$ cat config.mk
export PLATFORM = asap7
export DESIGN_NAME = byte_word_packer
export DESIGN_NICKNAME = d
export VERILOG_FILES = /design/src/rtl/byte_word_packer.sv
export SDC_FILE = /design/constraint.sdc
export NUM_CORES = 1
export LEC_CHECK = 0
export BUFFER_PORTS_ARGS = -buffer_cell BUFx3_ASAP7_75t_R
export CAP_MARGIN = 20
export CORE_ASPECT_RATIO = 1.25
export CORE_MARGIN = 0.75
export CORE_UTILIZATION = 60
export CORNER = BC
export CTS_CLUSTER_DIAMETER = 5
export DETAILED_ROUTE_END_ITERATION = 8
export PLACE_DENSITY = 0.92
export SKIP_LAST_GASP = 1
export SLEW_MARGIN = 20
export SYNTH_ARGS = -nofsm -noshare
export SYNTH_HDL_FRONTEND = slang
export SYNTH_SLANG_ARGS = --single-unit
export TNS_END_PERCENT = 100
$ cat constraint.sdc
# times in ps, capacitances in fF
create_clock -name clk -period 316 [get_ports clk]
set_input_delay 15.8 -clock clk [delete_from_list [all_inputs] [get_ports clk]]
set_output_delay 15.8 -clock clk [all_outputs]
set_load 1 [all_outputs]
$ cat src/rtl/byte_word_packer.sv
// -----------------------------------------------------------------------------
// byte_word_packer
//
// Packs a stream of bytes into 32-bit words. Four accepted bytes form a full
// word; a flush pulse emits whatever partial word is in progress, zero-padded
// in the lanes that were never filled. A one-entry output register decouples
// the packer from the consumer and allows back-to-back words with no bubble.
//
// Parameters
//   BIG_ENDIAN_IN  1: first byte lands in out_data[31:24]
//                  0: first byte lands in out_data[7:0]
//
// Ports
//   clk        in   1   rising-edge clock
//   rst_n      in   1   asynchronous active-low reset
//   in_valid   in   1   in_data holds a byte
//   in_data    in   8   stream byte
//   in_ready   out  1   byte taken on an edge with in_valid && in_ready
//   flush      in   1   single-cycle pulse: emit partial word
//   out_valid  out  1   out_data / out_bytes hold a word
//   out_data   out  32  assembled word
//   out_bytes  out  3   number of valid bytes in out_data (1..4)
//   out_ready  in   1   word taken on an edge with out_valid && out_ready
//   words_out  out  16  wrapping count of output handshakes
//
// State table
//   state          | meaning
//   ST_EMPTY       | no bytes collected, cnt = 0
//   ST_FILL        | 1..3 bytes collected in the accumulator
//   ST_FLUSH_PEND  | flush seen while the output register was full; the
//                  | partial word waits for the current word to drain
// -----------------------------------------------------------------------------
module byte_word_packer #(
    parameter bit BIG_ENDIAN_IN = 1'b1
) (
    input  logic        clk,
    input  logic        rst_n,
    input  logic        in_valid,
    input  logic [7:0]  in_data,
    output logic        in_ready,
    input  logic        flush,
    output logic        out_valid,
    output logic [31:0] out_data,
    output logic [2:0]  out_bytes,
    input  logic        out_ready,
    output logic [15:0] words_out
);

    typedef enum logic [1:0] {
        ST_EMPTY      = 2'd0,
        ST_FILL       = 2'd1,
        ST_FLUSH_PEND = 2'd2
    } state_t;

    state_t      state_q, state_d;
    logic [1:0]  cnt_q, cnt_d;
    logic [31:0] acc_q, acc_d;

    logic        out_valid_q, out_valid_d;
    logic [31:0] out_data_q, out_data_d;
    logic [2:0]  out_bytes_q, out_bytes_d;
    logic [15:0] words_q, words_d;

    // Held low through reset and set on the first clock edge afterwards, so
    // in_ready stays 0 while reset is asserted and rises one edge later.
    logic        rdy_en_q;

    logic        out_free;
    logic        handshake;
    logic        accept;
    logic [31:0] acc_new;
    logic [1:0]  cnt_inc;
    logic [2:0]  bytes_inc;

    logic        load;
    logic [31:0] load_data;
    logic [2:0]  load_bytes;

    // Place byte number idx (arrival order) into its lane of the accumulator.
    // Unfilled lanes are always zero because the accumulator clears whenever
    // cnt returns to 0, so an OR is sufficient.
    function automatic logic [31:0] lane_insert(
        input logic [31:0] acc,
        input logic [1:0]  idx,
        input logic [7:0]  b
    );
        logic [4:0] sh;
        if (BIG_ENDIAN_IN) begin
            sh = {~idx, 3'b000};
        end else begin
            sh = {idx, 3'b000};
        end
        return acc | (32'(b) << sh);
    endfunction

    // The output register can take a new word when it is empty or when its
    // current word is being consumed on this same edge.
    assign out_free  = !out_valid_q || out_ready;
    assign handshake = out_valid_q && out_ready;

    assign in_ready  = rdy_en_q && (state_q != ST_FLUSH_PEND) &&
                       ((cnt_q != 2'd3) || out_free);
    assign accept    = in_valid && in_ready;

    assign acc_new   = lane_insert(acc_q, cnt_q, in_data);
    assign cnt_inc   = cnt_q + 2'd1;
    assign bytes_inc = {1'b0, cnt_q} + 3'd1;

    always_comb begin
        state_d    = state_q;
        cnt_d      = cnt_q;
        acc_d      = acc_q;
        load       = 1'b0;
        load_data  = acc_q;
        load_bytes = {1'b0, cnt_q};

        unique case (state_q)
            ST_EMPTY, ST_FILL: begin
                if (accept) begin
                    if (cnt_q == 2'd3) begin
                        // Fourth byte completes the word; any flush on this
                        // cycle is absorbed by the full-word emit.
                        load       = 1'b1;
                        load_data  = acc_new;
                        load_bytes = 3'd4;
                        cnt_d      = 2'd0;
                        acc_d      = '0;
                        state_d    = ST_EMPTY;
                    end else if (flush) begin
                        // The byte arriving with the flush is part of the
                        // partial word.
                        if (out_free) begin
                            load       = 1'b1;
                            load_data  = acc_new;
                            load_bytes = bytes_inc;
                            cnt_d      = 2'd0;
                            acc_d      = '0;
                            state_d    = ST_EMPTY;
                        end else begin
                            acc_d   = acc_new;
                            cnt_d   = cnt_inc;
                            state_d = ST_FLUSH_PEND;
                        end
                    end else begin
                        acc_d   = acc_new;
                        cnt_d   = cnt_inc;
                        state_d = ST_FILL;
                    end
                end else if (flush && (cnt_q != 2'd0)) begin
                    if (out_free) begin
                        load       = 1'b1;
                        load_data  = acc_q;
                        load_bytes = {1'b0, cnt_q};
                        cnt_d      = 2'd0;
                        acc_d      = '0;
                        state_d    = ST_EMPTY;
                    end else begin
                        state_d = ST_FLUSH_PEND;
                    end
                end
            end

            ST_FLUSH_PEND: begin
                // Further flushes are ignored; the partial word moves into the
                // output register on the edge the held word is consumed.
                if (handshake) begin
                    load       = 1'b1;
                    load_data  = acc_q;
                    load_bytes = {1'b0, cnt_q};
                    cnt_d      = 2'd0;
                    acc_d      = '0;
                    state_d    = ST_EMPTY;
                end
            end

            default: begin
                cnt_d   = 2'd0;
                acc_d   = '0;
                state_d = ST_EMPTY;
            end
        endcase
    end

    always_comb begin
        out_valid_d = out_valid_q && !out_ready;
        out_data_d  = out_data_q;
        out_bytes_d = out_bytes_q;
        if (load) begin
            out_valid_d = 1'b1;
            out_data_d  = load_data;
            out_bytes_d = load_bytes;
        end
    end

    assign words_d = words_q + {15'd0, handshake};

    always_ff @(posedge clk or negedge rst_n) begin
        if (!rst_n) begin
            state_q     <= ST_EMPTY;
            cnt_q       <= 2'd0;
            acc_q       <= '0;
            out_valid_q <= 1'b0;
            out_data_q  <= '0;
            out_bytes_q <= 3'd0;
            words_q     <= 16'd0;
            rdy_en_q    <= 1'b0;
        end else begin
            state_q     <= state_d;
            cnt_q       <= cnt_d;
            acc_q       <= acc_d;
            out_valid_q <= out_valid_d;
            out_data_q  <= out_data_d;
            out_bytes_q <= out_bytes_d;
            words_q     <= words_d;
            rdy_en_q    <= 1'b1;
        end
    end

    assign out_valid = out_valid_q;
    assign out_data  = out_data_q;
    assign out_bytes = out_bytes_q;
    assign words_out = words_q;

endmodule

==> results of run 1 <==
synthesized netlist by cell type:
cell,number
OA33x2,1
BUFx2,16
AO211x2,1
AO21x1,3
AO22x1,1
OA211x2,4
OR2x2,2
AND2x2,7
AO32x1,1
OR5x1,1
TIEHIx1,1
XNOR2x1,2
AND3x2,1
AOI21x1,26
NAND2x1,9
NOR2x1,38
NOR2x2,1
DFFASRHQNx1,89
AND3x1,1
OA21x2,83
OAI21x1,15
OA22x2,1
INVx1,70
OR4x2,2
AOI22x1,1
XNOR2x2,8
AND4x1,2
OR4x1,8
OR3x1,31
OR3x4,3
BUFx3,9
cells by family after synthesis:
| kind of cell | count (synthesis) |
|---|---|
| DFF | 89 |
| other | 1 |
| and+or+nand+nor | 106 |
| buffers and inverters | 95 |
| xor gates and xnor gates | 10 |
| AOI/OAI and AO/OA | 137 |
layer usage:
layer	part of all wire, %	up-vias	routed length (µm)
M5	3.3	0	39
M6	0	0	0
M1	-	1667	-
M3	54	326	650
M7	0	-	0
M2	31	2447	365
M4	12	51	140
sequential cells by signal (all words and copies together) (netlist names):
signal	flops
out_valid	1
words_out	16
out_data	32
acc_q	32
cnt_q	2
rdy_en_q	1
state_q	2
out_bytes	3
metrics by stage:
| stage | hold WS (ps) | instance area (µm²) | utilization (%) |
|---|---|---|---|
| final | 8.39 | 78.7 | 74.7 |
| after global routing | 6.45 | 78.7 | 74.7 |
| after CTS | 1.48 | 78.6 | 74.6 |
| after detailed placement | 28.9 | 76.3 | 72.4 |
| after global placement | 37.5 | 75.9 | 72.1 |
| after floorplan | -1.10 | 68.9 | - |
cell type report:
class                      instances  area [µm²]
sequential                        89        33.7
fill                             478        26.7
multi-input combinational        253        26.2
timing repair buffer              90        7.99
tie                               90        3.94
inverter                          70        3.06
tap                               84        2.45
clock buffer                      11        1.17
clock inverter                     1      0.0729
worst max-delay path: stages (launching register included):
cell         delay (ps)
DFFASRHQNx1          63
OR4x1                40
AND4x1               27
AOI21x1              54
BUFx6f               34
NOR2x1               14
worst paths after layout:
check,startpoint,to,slack [ps],cells after the start
max in group asynchronous,rst_n,out_data[1],245,5
setup / recovery,out_valid,acc_q[22],69,5
min in group asynchronous,rst_n,words_out[8],11,5
hold / removal,in_data[5],acc_q[29],8,5
hold reg to reg,out_data[28],out_data[28],39,1
setup reg to reg,out_valid,acc_q[22],69,5
power groups by stage:
stage          Clock [mW]  Combinational [mW]  Sequential, mW
2_1_floorplan           0               0.824           0.735
3_3_place_gp            0                1.03           0.757
3_5_place_dp            0                1.04           0.761
4_1_cts             0.219                1.05           0.750
5_1_grt             0.230                1.10           0.761
6_report            0.218                1.05           0.751
==> impl_metrics.py, run 1 <==
metrics = {
    "status": {
        "outcome": "complete, no violations",
    },
    "routing": {
        "wl_per_cell_um": 1.74,
        "ant_nets": 0,
        "drc": 0,
        "vias_per_cell": 6.53,
        "drt_wl_total_mm": 1.20,
        "dr.pass1.iters": 4,
        "drtIter0Drc": 109,
        "dr_total_vias": 4491,
    },
    "logic_synthesis": {
        "synth_area_leader_cell": "DFFASRHQNx1",
        "yosysSeqAreaShare_pct": 51.9,
        "syn-cell-area_um2": 65.0,
        "synth_compound_area_share_pct": 22.9,
        "ys_warn_count": 1,
        "yosys.area_share.simple_pct": 14.9,
        "synth_area_leaders": "DFFASRHQNx1 52%, OA21x2 13%, NOR2x1 5.1%",
        "synthCells": 438,
        "synthXorXnorAreaFrac_pct": 2.51,
        "synth_fa_ha_area_share_pct": 0,
        "synth_comb_area_leader": "compound AO/OA/AOI/OAI gates",
        "synth_top_area_share_pct": 51.9,
        "ys_ff_latch": 89,
        "syn_area_per_cell_um2": 0.148,
        "synth.distinct_cells": 31,
    },
    "timing": {
        "setup_tns_ps": 0,
        "max_freq_mhz": 4060,
        "finalHoldViolations": 0,
        "tightestPinTransition_ps": 137,
        "final_critical_path_setup_slack_ps": 69.5,
        "rsz0062_at_grt": "no",
        "period_minus_slack_ps": 247,
        "skew_ps": 3.00,
        "setup_violations": 0,
        "final-max-slew-violation-count": 0,
        "max_slew_margin_pct": 57.3,
        "finalCritPeriodShare_pct": 78.0,
    },
    "pwr": {
        "leakagePower_nw": 38.0,
        "total_power_mw": 2.02,
        "p_comb_share_pct": 52.0,
        "vdd_ir_drop_max_mv": 8.67,
        "powerDensity_nw_per_um2": 25600,
        "swShare_pct": 38.8,
        "clockPowerShare_pct": 10.8,
        "p_sw_mw": 0.782,
        "p_seq_share_pct": 37.2,
        "internal-power_mw": 1.24,
    },
    "clock_network": {
        "path_clk_slew_ps": 18,
        "clk_latency_ps": 47,
        "cts_tree": "done",
        "cts_buffers": 9,
        "cts_num_sinks": 89,
        "ctsRootBufferMaster": "BUFx4",
        "postCtsHoldBufs": 15,
        "h-tree-depth": 3,
        "cts_resized": 0,
        "cts_setup_buffers": 0,
        "cts.path.max_buffers": 2,
    },
    "grt": {
        "top_usage_layer": "M3",
        "gr-total-overflow": 0,
        "grtUsageTotal_pct": 11.0,
        "grt_util_m4_pct": 3.29,
        "gr-usage-m3_pct": 23.5,
        "m2_usage_pct": 23.4,
        "grt_pass1_wl_mm": 2.01,
        "grt_pass1_vias": 4477,
        "grt_max_degree": 52,
    },
    "worst_hold_path": {
        "hold_class": "primary input to flip-flop",
    },
    "layout": {
        "antenna_cells": 0,
        "layout_common_cells": "90 x TIEHIx1, 89 x DFFASRHQNx1, 83 x OA21x2",
        "final_common_cell": "TIEHIx1",
        "drive_gt1_share_pct": 35.8,
        "syn2layout_area_growth_pct": 20.9,
        "num-nets-final": 616,
        "layoutNonFillerInstCount": 688,
    },
    "setup_path": {
        "worstSetupEndpointType": "flip-flop",
        "crit_path_start_kind": "flip-flop",
        "cp.arrival_ps": 288,
        "cp.required_ps": 357,
        "path_class": "flip-flop to flip-flop",
        "cp_max_fo": 20,
    },
    "place": {
        "port_buffers": 65,
        "dpl.hpwl_um": 859,
        "dp_slack_ps": 78.4,
        "dpl.cell_count": 660,
        "gp_congestion": 0.587,
    },
    "floorplan": {
        "initial_utilization_pct": 61.8,
        "io_pins": 66,
        "die_x_um": 10.8,
        "core_area_um2": 105,
        "die-area_um2": 142,
        "die_h_um": 13.1,
        "rows": 42,
    },
    "flow_run": {
        "cap_violations": 0,
    },
}
Power figures use the tool's default switching activity.
==> inputs of run 2 (changes only) <==
CORE_UTILIZATION = 53   (was 60)
PLACE_DENSITY = 0.86   (was 0.92)
clock period = 215 ps   (was 316 ps; I/O delays follow)
==> run 2 against run 1 <==
Compared with the run above:
- highest routed layer unchanged
- largest power group unchanged
- setup slack got worse by 66 ps
- clock power rose by 92%
- via count rose by 1.0%
- design area rose by 3.5%
- sequential power rose by 45%
- power rose by 56%
==> impl_metrics.py, run 2 (synthesis gave the netlist of run 1 again) <==
metrics = {
    "clock_network": {
        "ctsRootBufferMaster": "BUFx4",
        "cts_tree": "done",
        "cts.path.max_buffers": 2,
        "cts_buffers": 9,
        "h-tree-depth": 3,
        "clk_latency_ps": 48,
        "cts_num_sinks": 89,
        "path_clk_slew_ps": 20,
        "cts_resized": 0,
    },
    "timing": {
        "finalHoldViolations": 0,
        "period_minus_slack_ps": 211,
        "tightestPinTransition_ps": 69.8,
        "final-max-slew-violation-count": 0,
        "setup_violations": 0,
        "skew_ps": 3.04,
        "max_slew_margin_pct": 78.2,
        "finalCritPeriodShare_pct": 98.3,
        "max_freq_mhz": 4730,
    },
    "layout": {
        "syn2layout_area_growth_pct": 25.2,
        "layoutNonFillerInstCount": 720,
        "layout_common_cells": "90 x TIEHIx1, 90 x BUFx3, 89 x DFFASRHQNx1",
        "multi_input_area_um2": 26.2,
        "fin_util_pct": 67.8,
        "fillers": 608,
        "num-nets-final": 638,
        "layout.area.seq_um2": 33.7,
        "drive_gt1_share_pct": 38.4,
        "antenna_cells": 0,
        "finalInstanceArea_um2": 81.4,
    },
    "grt": {
        "gr-usage-m3_pct": 22.1,
        "grtUsageTotal_pct": 10.0,
        "grt_pass1_wl_mm": 2.08,
        "m2_usage_pct": 21.0,
        "grt_max_degree": 43,
        "grt_util_m4_pct": 2.21,
        "grt_pass1_vias": 4481,
        "gr-total-overflow": 0,
        "top_usage_layer": "M3",
    },
    "worst_hold_path": {
        "hold_start": "flush",
        "hold_class": "primary input to flip-flop",
    },
    "place": {
        "port_buffers": 65,
        "dpl.hpwl_um": 932,
        "gp_congestion": 0.582,
        "dpl.cell_count": 685,
        "dpl_cell_area_um2": 78.1,
    },
    "pwr": {
        "leakagePower_nw": 41.0,
        "vdd_ir_drop_max_mv": 11.6,
        "powerDensity_nw_per_um2": 38700,
    },
    "setup_path": {
        "cp-startpoint": "out_valid",
        "reg2reg_from": "out_valid",
        "cp.arrival_ps": 246,
        "crit_path_start_kind": "flip-flop",
        "cp_max_fo": 6,
        "path_class": "flip-flop to flip-flop",
        "worstSetupEndpointType": "flip-flop",
        "cp.required_ps": 250,
    },
    "routing": {
        "wl_m3_um": 688,
        "dr.pass1.iters": 4,
        "drc": 0,
        "vias_per_cell": 6.30,
        "dr_total_vias": 4538,
        "route.layer.m2.wl_um": 396,
        "wl_per_cell_um": 1.73,
        "drt_wl_total_mm": 1.25,
        "ant_nets": 0,
        "dr_wl_m4_um": 117,
        "drtIter0Drc": 103,
    },
    "flow_run": {
        "cap_violations": 0,
    },
    "floorplan": {
        "rows": 45,
        "core_area_um2": 120,
        "die_x_um": 11.4,
        "io_pins": 66,
        "die_h_um": 13.9,
        "initial_utilization_pct": 54.2,
        "die-area_um2": 158,
    },
    "status": {
        "outcome": "complete, no violations",
    },
}
[run 2: cell count changes in the layout (fill, tap and decap cells not counted)]
cell	delta
BUFx16f	-1
BUFx8	-1
INVx3	+1
BUFx3	+19
INVx4	+1
BUFx6f	+4
BUFx12	+3
[run 2: worst paths after layout]
kind,end,slack (ps),cells after the start
min reg2reg,out_data[2],39,1
max reg2reg,words_out[10],4,5
min in group asynchronous,acc_q[17],11,5
max in group asynchronous,out_data[27],178,5
max,words_out[10],4,5
min,state_q[1],3,4
[run 2: report_power, final]
part / switching [mW] / internal, mW / total, mW
Clock: 0.210 / 0.207 / 0.418
Sequential: 0.186 / 0.902 / 1.09
Combinational: 0.798 / 0.850 / 1.65
[run 2: final cells by class]
| class | count | share of cell area [%] |
|---|---|---|
| clock inverters | 3 | 0.286 |
| repair buffers | 112 | 12.2 |
| inverters | 70 | 3.76 |
| tie cells | 90 | 4.83 |
| well taps | 90 | 3.22 |
| multi-input cells | 253 | 32.2 |
| flip-flops and latches | 89 | 41.4 |
| clock buffers | 13 | 2.08 |
[run 2: through the flow]
stage          hold slack (ps)  setup TNS, ps  setup slack, ps  total power [mW]
2_1_floorplan            -6.15              0            0.231              2.31
3_3_place_gp              13.9              0             9.37              2.71
3_5_place_dp              14.3              0             6.23              2.74
4_1_cts                   1.08              0             2.95              3.16
5_1_grt                  0.664        -0.0276          -0.0276              3.26
6_report                  3.46              0             3.68              3.15
[run 2: per-layer routing]
metal / up-vias / part of all wire (%)
M1: 1715 / -
M2: 2478 / 32
M3: 297 / 55
M4: 48 / 9.4
M5: 0 / 3.8
M6: 0 / 0
M7: - / 0
[run 2: what timing repair did]
item	4_1_cts	5_1_grt
endpoints found under the hold margin	39	1
setup endpoints to repair	0	9
setup buffers	0	3
hold buffers	15	1
[run 2: worst max-delay path, stage by stage, from the launching register on]
cell         delay [ps]
DFFASRHQNx1          59
BUFx3                21
OR4x2                33
OR3x4                35
OR4x1                28
XNOR2x2              21
==> inputs of run 3 (changes only) <==
CORE_ASPECT_RATIO = not set   (was 1.25)
CORE_UTILIZATION = 54   (was 53)
CTS_BUF_LIST = BUFx4_ASAP7_75t_R BUFx8_ASAP7_75t_R   (was not set)
PLACE_DENSITY = 0.88   (was 0.86)
==> run 3 against run 2 <==
Compared with the run above:
- routed wire length shrank 0.88%
- clock skew grew 0.19 ps
- worst hold slack lost 0.40 ps
- global-route usage grew 0.14 points
- highest routed layer unchanged
- sequential power is essentially flat
- critical endpoint is now words_out[15]
- largest cell class unchanged
- combinational power is essentially flat
- critical path type unchanged
- sequential cell count is the same
- non-clock buffer count shrank 2
==> impl_metrics.py, run 3 (synthesis gave the netlist of run 1 again) <==
metrics = {
    "status": {
        "outcome": "complete, no violations",
    },
    "setup_path": {
        "worstSetupEndpointType": "flip-flop",
        "cp.arrival_ps": 248,
        "worst-path-buf-inv": 0,
        "cp.required_ps": 249,
        "slowest_stage": "DFFASRHQNx1",
        "crit_path_start_kind": "flip-flop",
        "worstRegToRegCells": 5,
        "path_class": "flip-flop to flip-flop",
        "critical-path-top-delay-family": "simple AND/OR/NAND/NOR gates",
        "path_common_cell": "OR4x2",
        "max_stage_delay_ps": 45,
        "cp_max_fo": 5,
        "path_cells": "OR4x1 -> OR4x2 -> OR4x2 -> OR5x1 -> XNOR2x1",
        "worstSetupPathDepth": 5,
    },
    "timing": {
        "max_slew_margin_pct": 46.3,
        "final-max-slew-violation-count": 0,
        "tightestPinTransition_ps": 172,
        "rsz0062_at_grt": "yes",
        "finalCritPeriodShare_pct": 99.5,
        "finalHoldViolations": 0,
        "hold_ws_ps": 3.06,
        "setup_violations": 0,
        "skew_ps": 3.24,
        "max_freq_mhz": 4670,
        "period_minus_slack_ps": 214,
        "setup_tns_ps": 0,
    },
    "place": {
        "gp_congestion": 0.570,
        "port_buffers": 65,
        "dpl_cell_area_um2": 77.6,
        "dpl.hpwl_um": 903,
        "dpl.cell_count": 673,
    },
    "layout": {
        "drive_gt1_share_pct": 38.2,
        "num-nets-final": 636,
        "finalInstanceArea_um2": 80.6,
        "layoutNonFillerInstCount": 708,
        "syn2layout_area_growth_pct": 24.0,
        "layout_common_cells": "90 x TIEHIx1, 89 x DFFASRHQNx1, 88 x BUFx3",
        "final_common_cell": "TIEHIx1",
        "antenna_cells": 0,
    },
    "floorplan": {
        "core_area_um2": 118,
        "die_h_um": 12.5,
        "rows": 40,
        "io_pins": 66,
        "die_x_um": 12.5,
        "initial_utilization_pct": 54.9,
        "die-area_um2": 156,
    },
    "routing": {
        "dr_total_vias": 4655,
        "drc": 0,
        "wl_per_cell_um": 1.75,
        "dr.pass1.iters": 4,
        "ant_nets": 0,
        "vias_per_cell": 6.57,
        "drtIter0Drc": 161,
        "drt_wl_total_mm": 1.24,
    },
    "clock_network": {
        "ctsRootBufferMaster": "BUFx4",
        "cts.path.max_buffers": 2,
        "cts_tree": "done",
        "h-tree-depth": 3,
        "cts_num_sinks": 89,
        "cts_resized": 0,
        "cts_buffers": 9,
        "clk_latency_ps": 48,
        "path_clk_slew_ps": 19,
    },
    "grt": {
        "gr-total-overflow": 0,
        "grtUsageTotal_pct": 10.2,
        "grt_pass1_vias": 4349,
        "grt_max_degree": 49,
        "grt_pass1_wl_mm": 2.02,
    },
    "pwr": {
        "leakagePower_nw": 40.3,
        "vdd_ir_drop_max_mv": 16.8,
        "powerDensity_nw_per_um2": 38300,
        "total_power_mw": 3.09,
    },
    "worst_hold_path": {
        "hold_class": "primary input to flip-flop",
        "hold_path_depth": 4,
    },
    "flow_run": {
        "cap_violations": 0,
    },
}
## run 3: per-layer routing
| metal | part of all wire (%) | routed length [µm] | GRT usage, % | up-vias |
|---|---|---|---|---|
| M1 | - | - | - | 1711 |
| M2 | 33 | 403 | 23.5 | 2537 |
| M3 | 52 | 649 | 21.2 | 362 |
| M4 | 12 | 149 | 2.25 | 45 |
| M5 | 3.0 | 37 | 3.04 | 0 |
| M6 | 0 | 0 | 0 | 0 |
| M7 | 0 | 0 | 0 | - |
## run 3: through the flow
step | worst slack, ps | util (%)
6_report | 1.02 | 68.1
5_1_grt | -3.15 | 68.1
3_5_place_dp | 5.04 | 65.6
3_3_place_gp | 9.46 | 65.6
2_1_floorplan | 0.231 | -
4_1_cts | 1.23 | 67.9
## run 3: worst reg2reg max path, delay by kind of cell, from the launching register on
kind | cells | stage delay [ps]
AND/OR/NAND/NOR | 4 | 144
flip-flops | 1 | 45
XOR/XNOR | 1 | 11
## run 3: final cells by class
class / instances / area [µm²]
fillers: 573 / 37.7
flip-flops and latches: 89 / 33.7
multi-input cells: 253 / 26.2
repair buffers: 110 / 9.74
tie cells: 90 / 3.94
inverters: 70 / 3.06
well taps: 80 / 2.33
clock buffers: 13 / 1.40
clock inverters: 3 / 0.190
## run 3: power breakdown
part,switching [mW],internal [mW],leakage (nW)
Sequential,0.175,0.903,9.98
Clock,0.202,0.159,1.18
Combinational,0.803,0.847,29.2
## run 3: final timing paths
path / from / end / slack, ps
worst max-delay path: words_out[0] / words_out[15] / 1
worst min-delay path: flush / state_q[1] / 3
worst max register to register: words_out[0] / words_out[15] / 1
worst min register to register: out_data[13] / out_data[13] / 39
max in group asynchronous: rst_n / words_out[0] / 136
min in group asynchronous: rst_n / out_data[21] / 9
## run 3: repair_timing
| action | 4_1_cts | 5_1_grt |
|---|---|---|
| hold endpoints to repair | 61 | 0 |
| setup buffers | 0 | 3 |
| endpoints found under the setup margin | 0 | 2 |
| hold buffers | 16 | 0 |
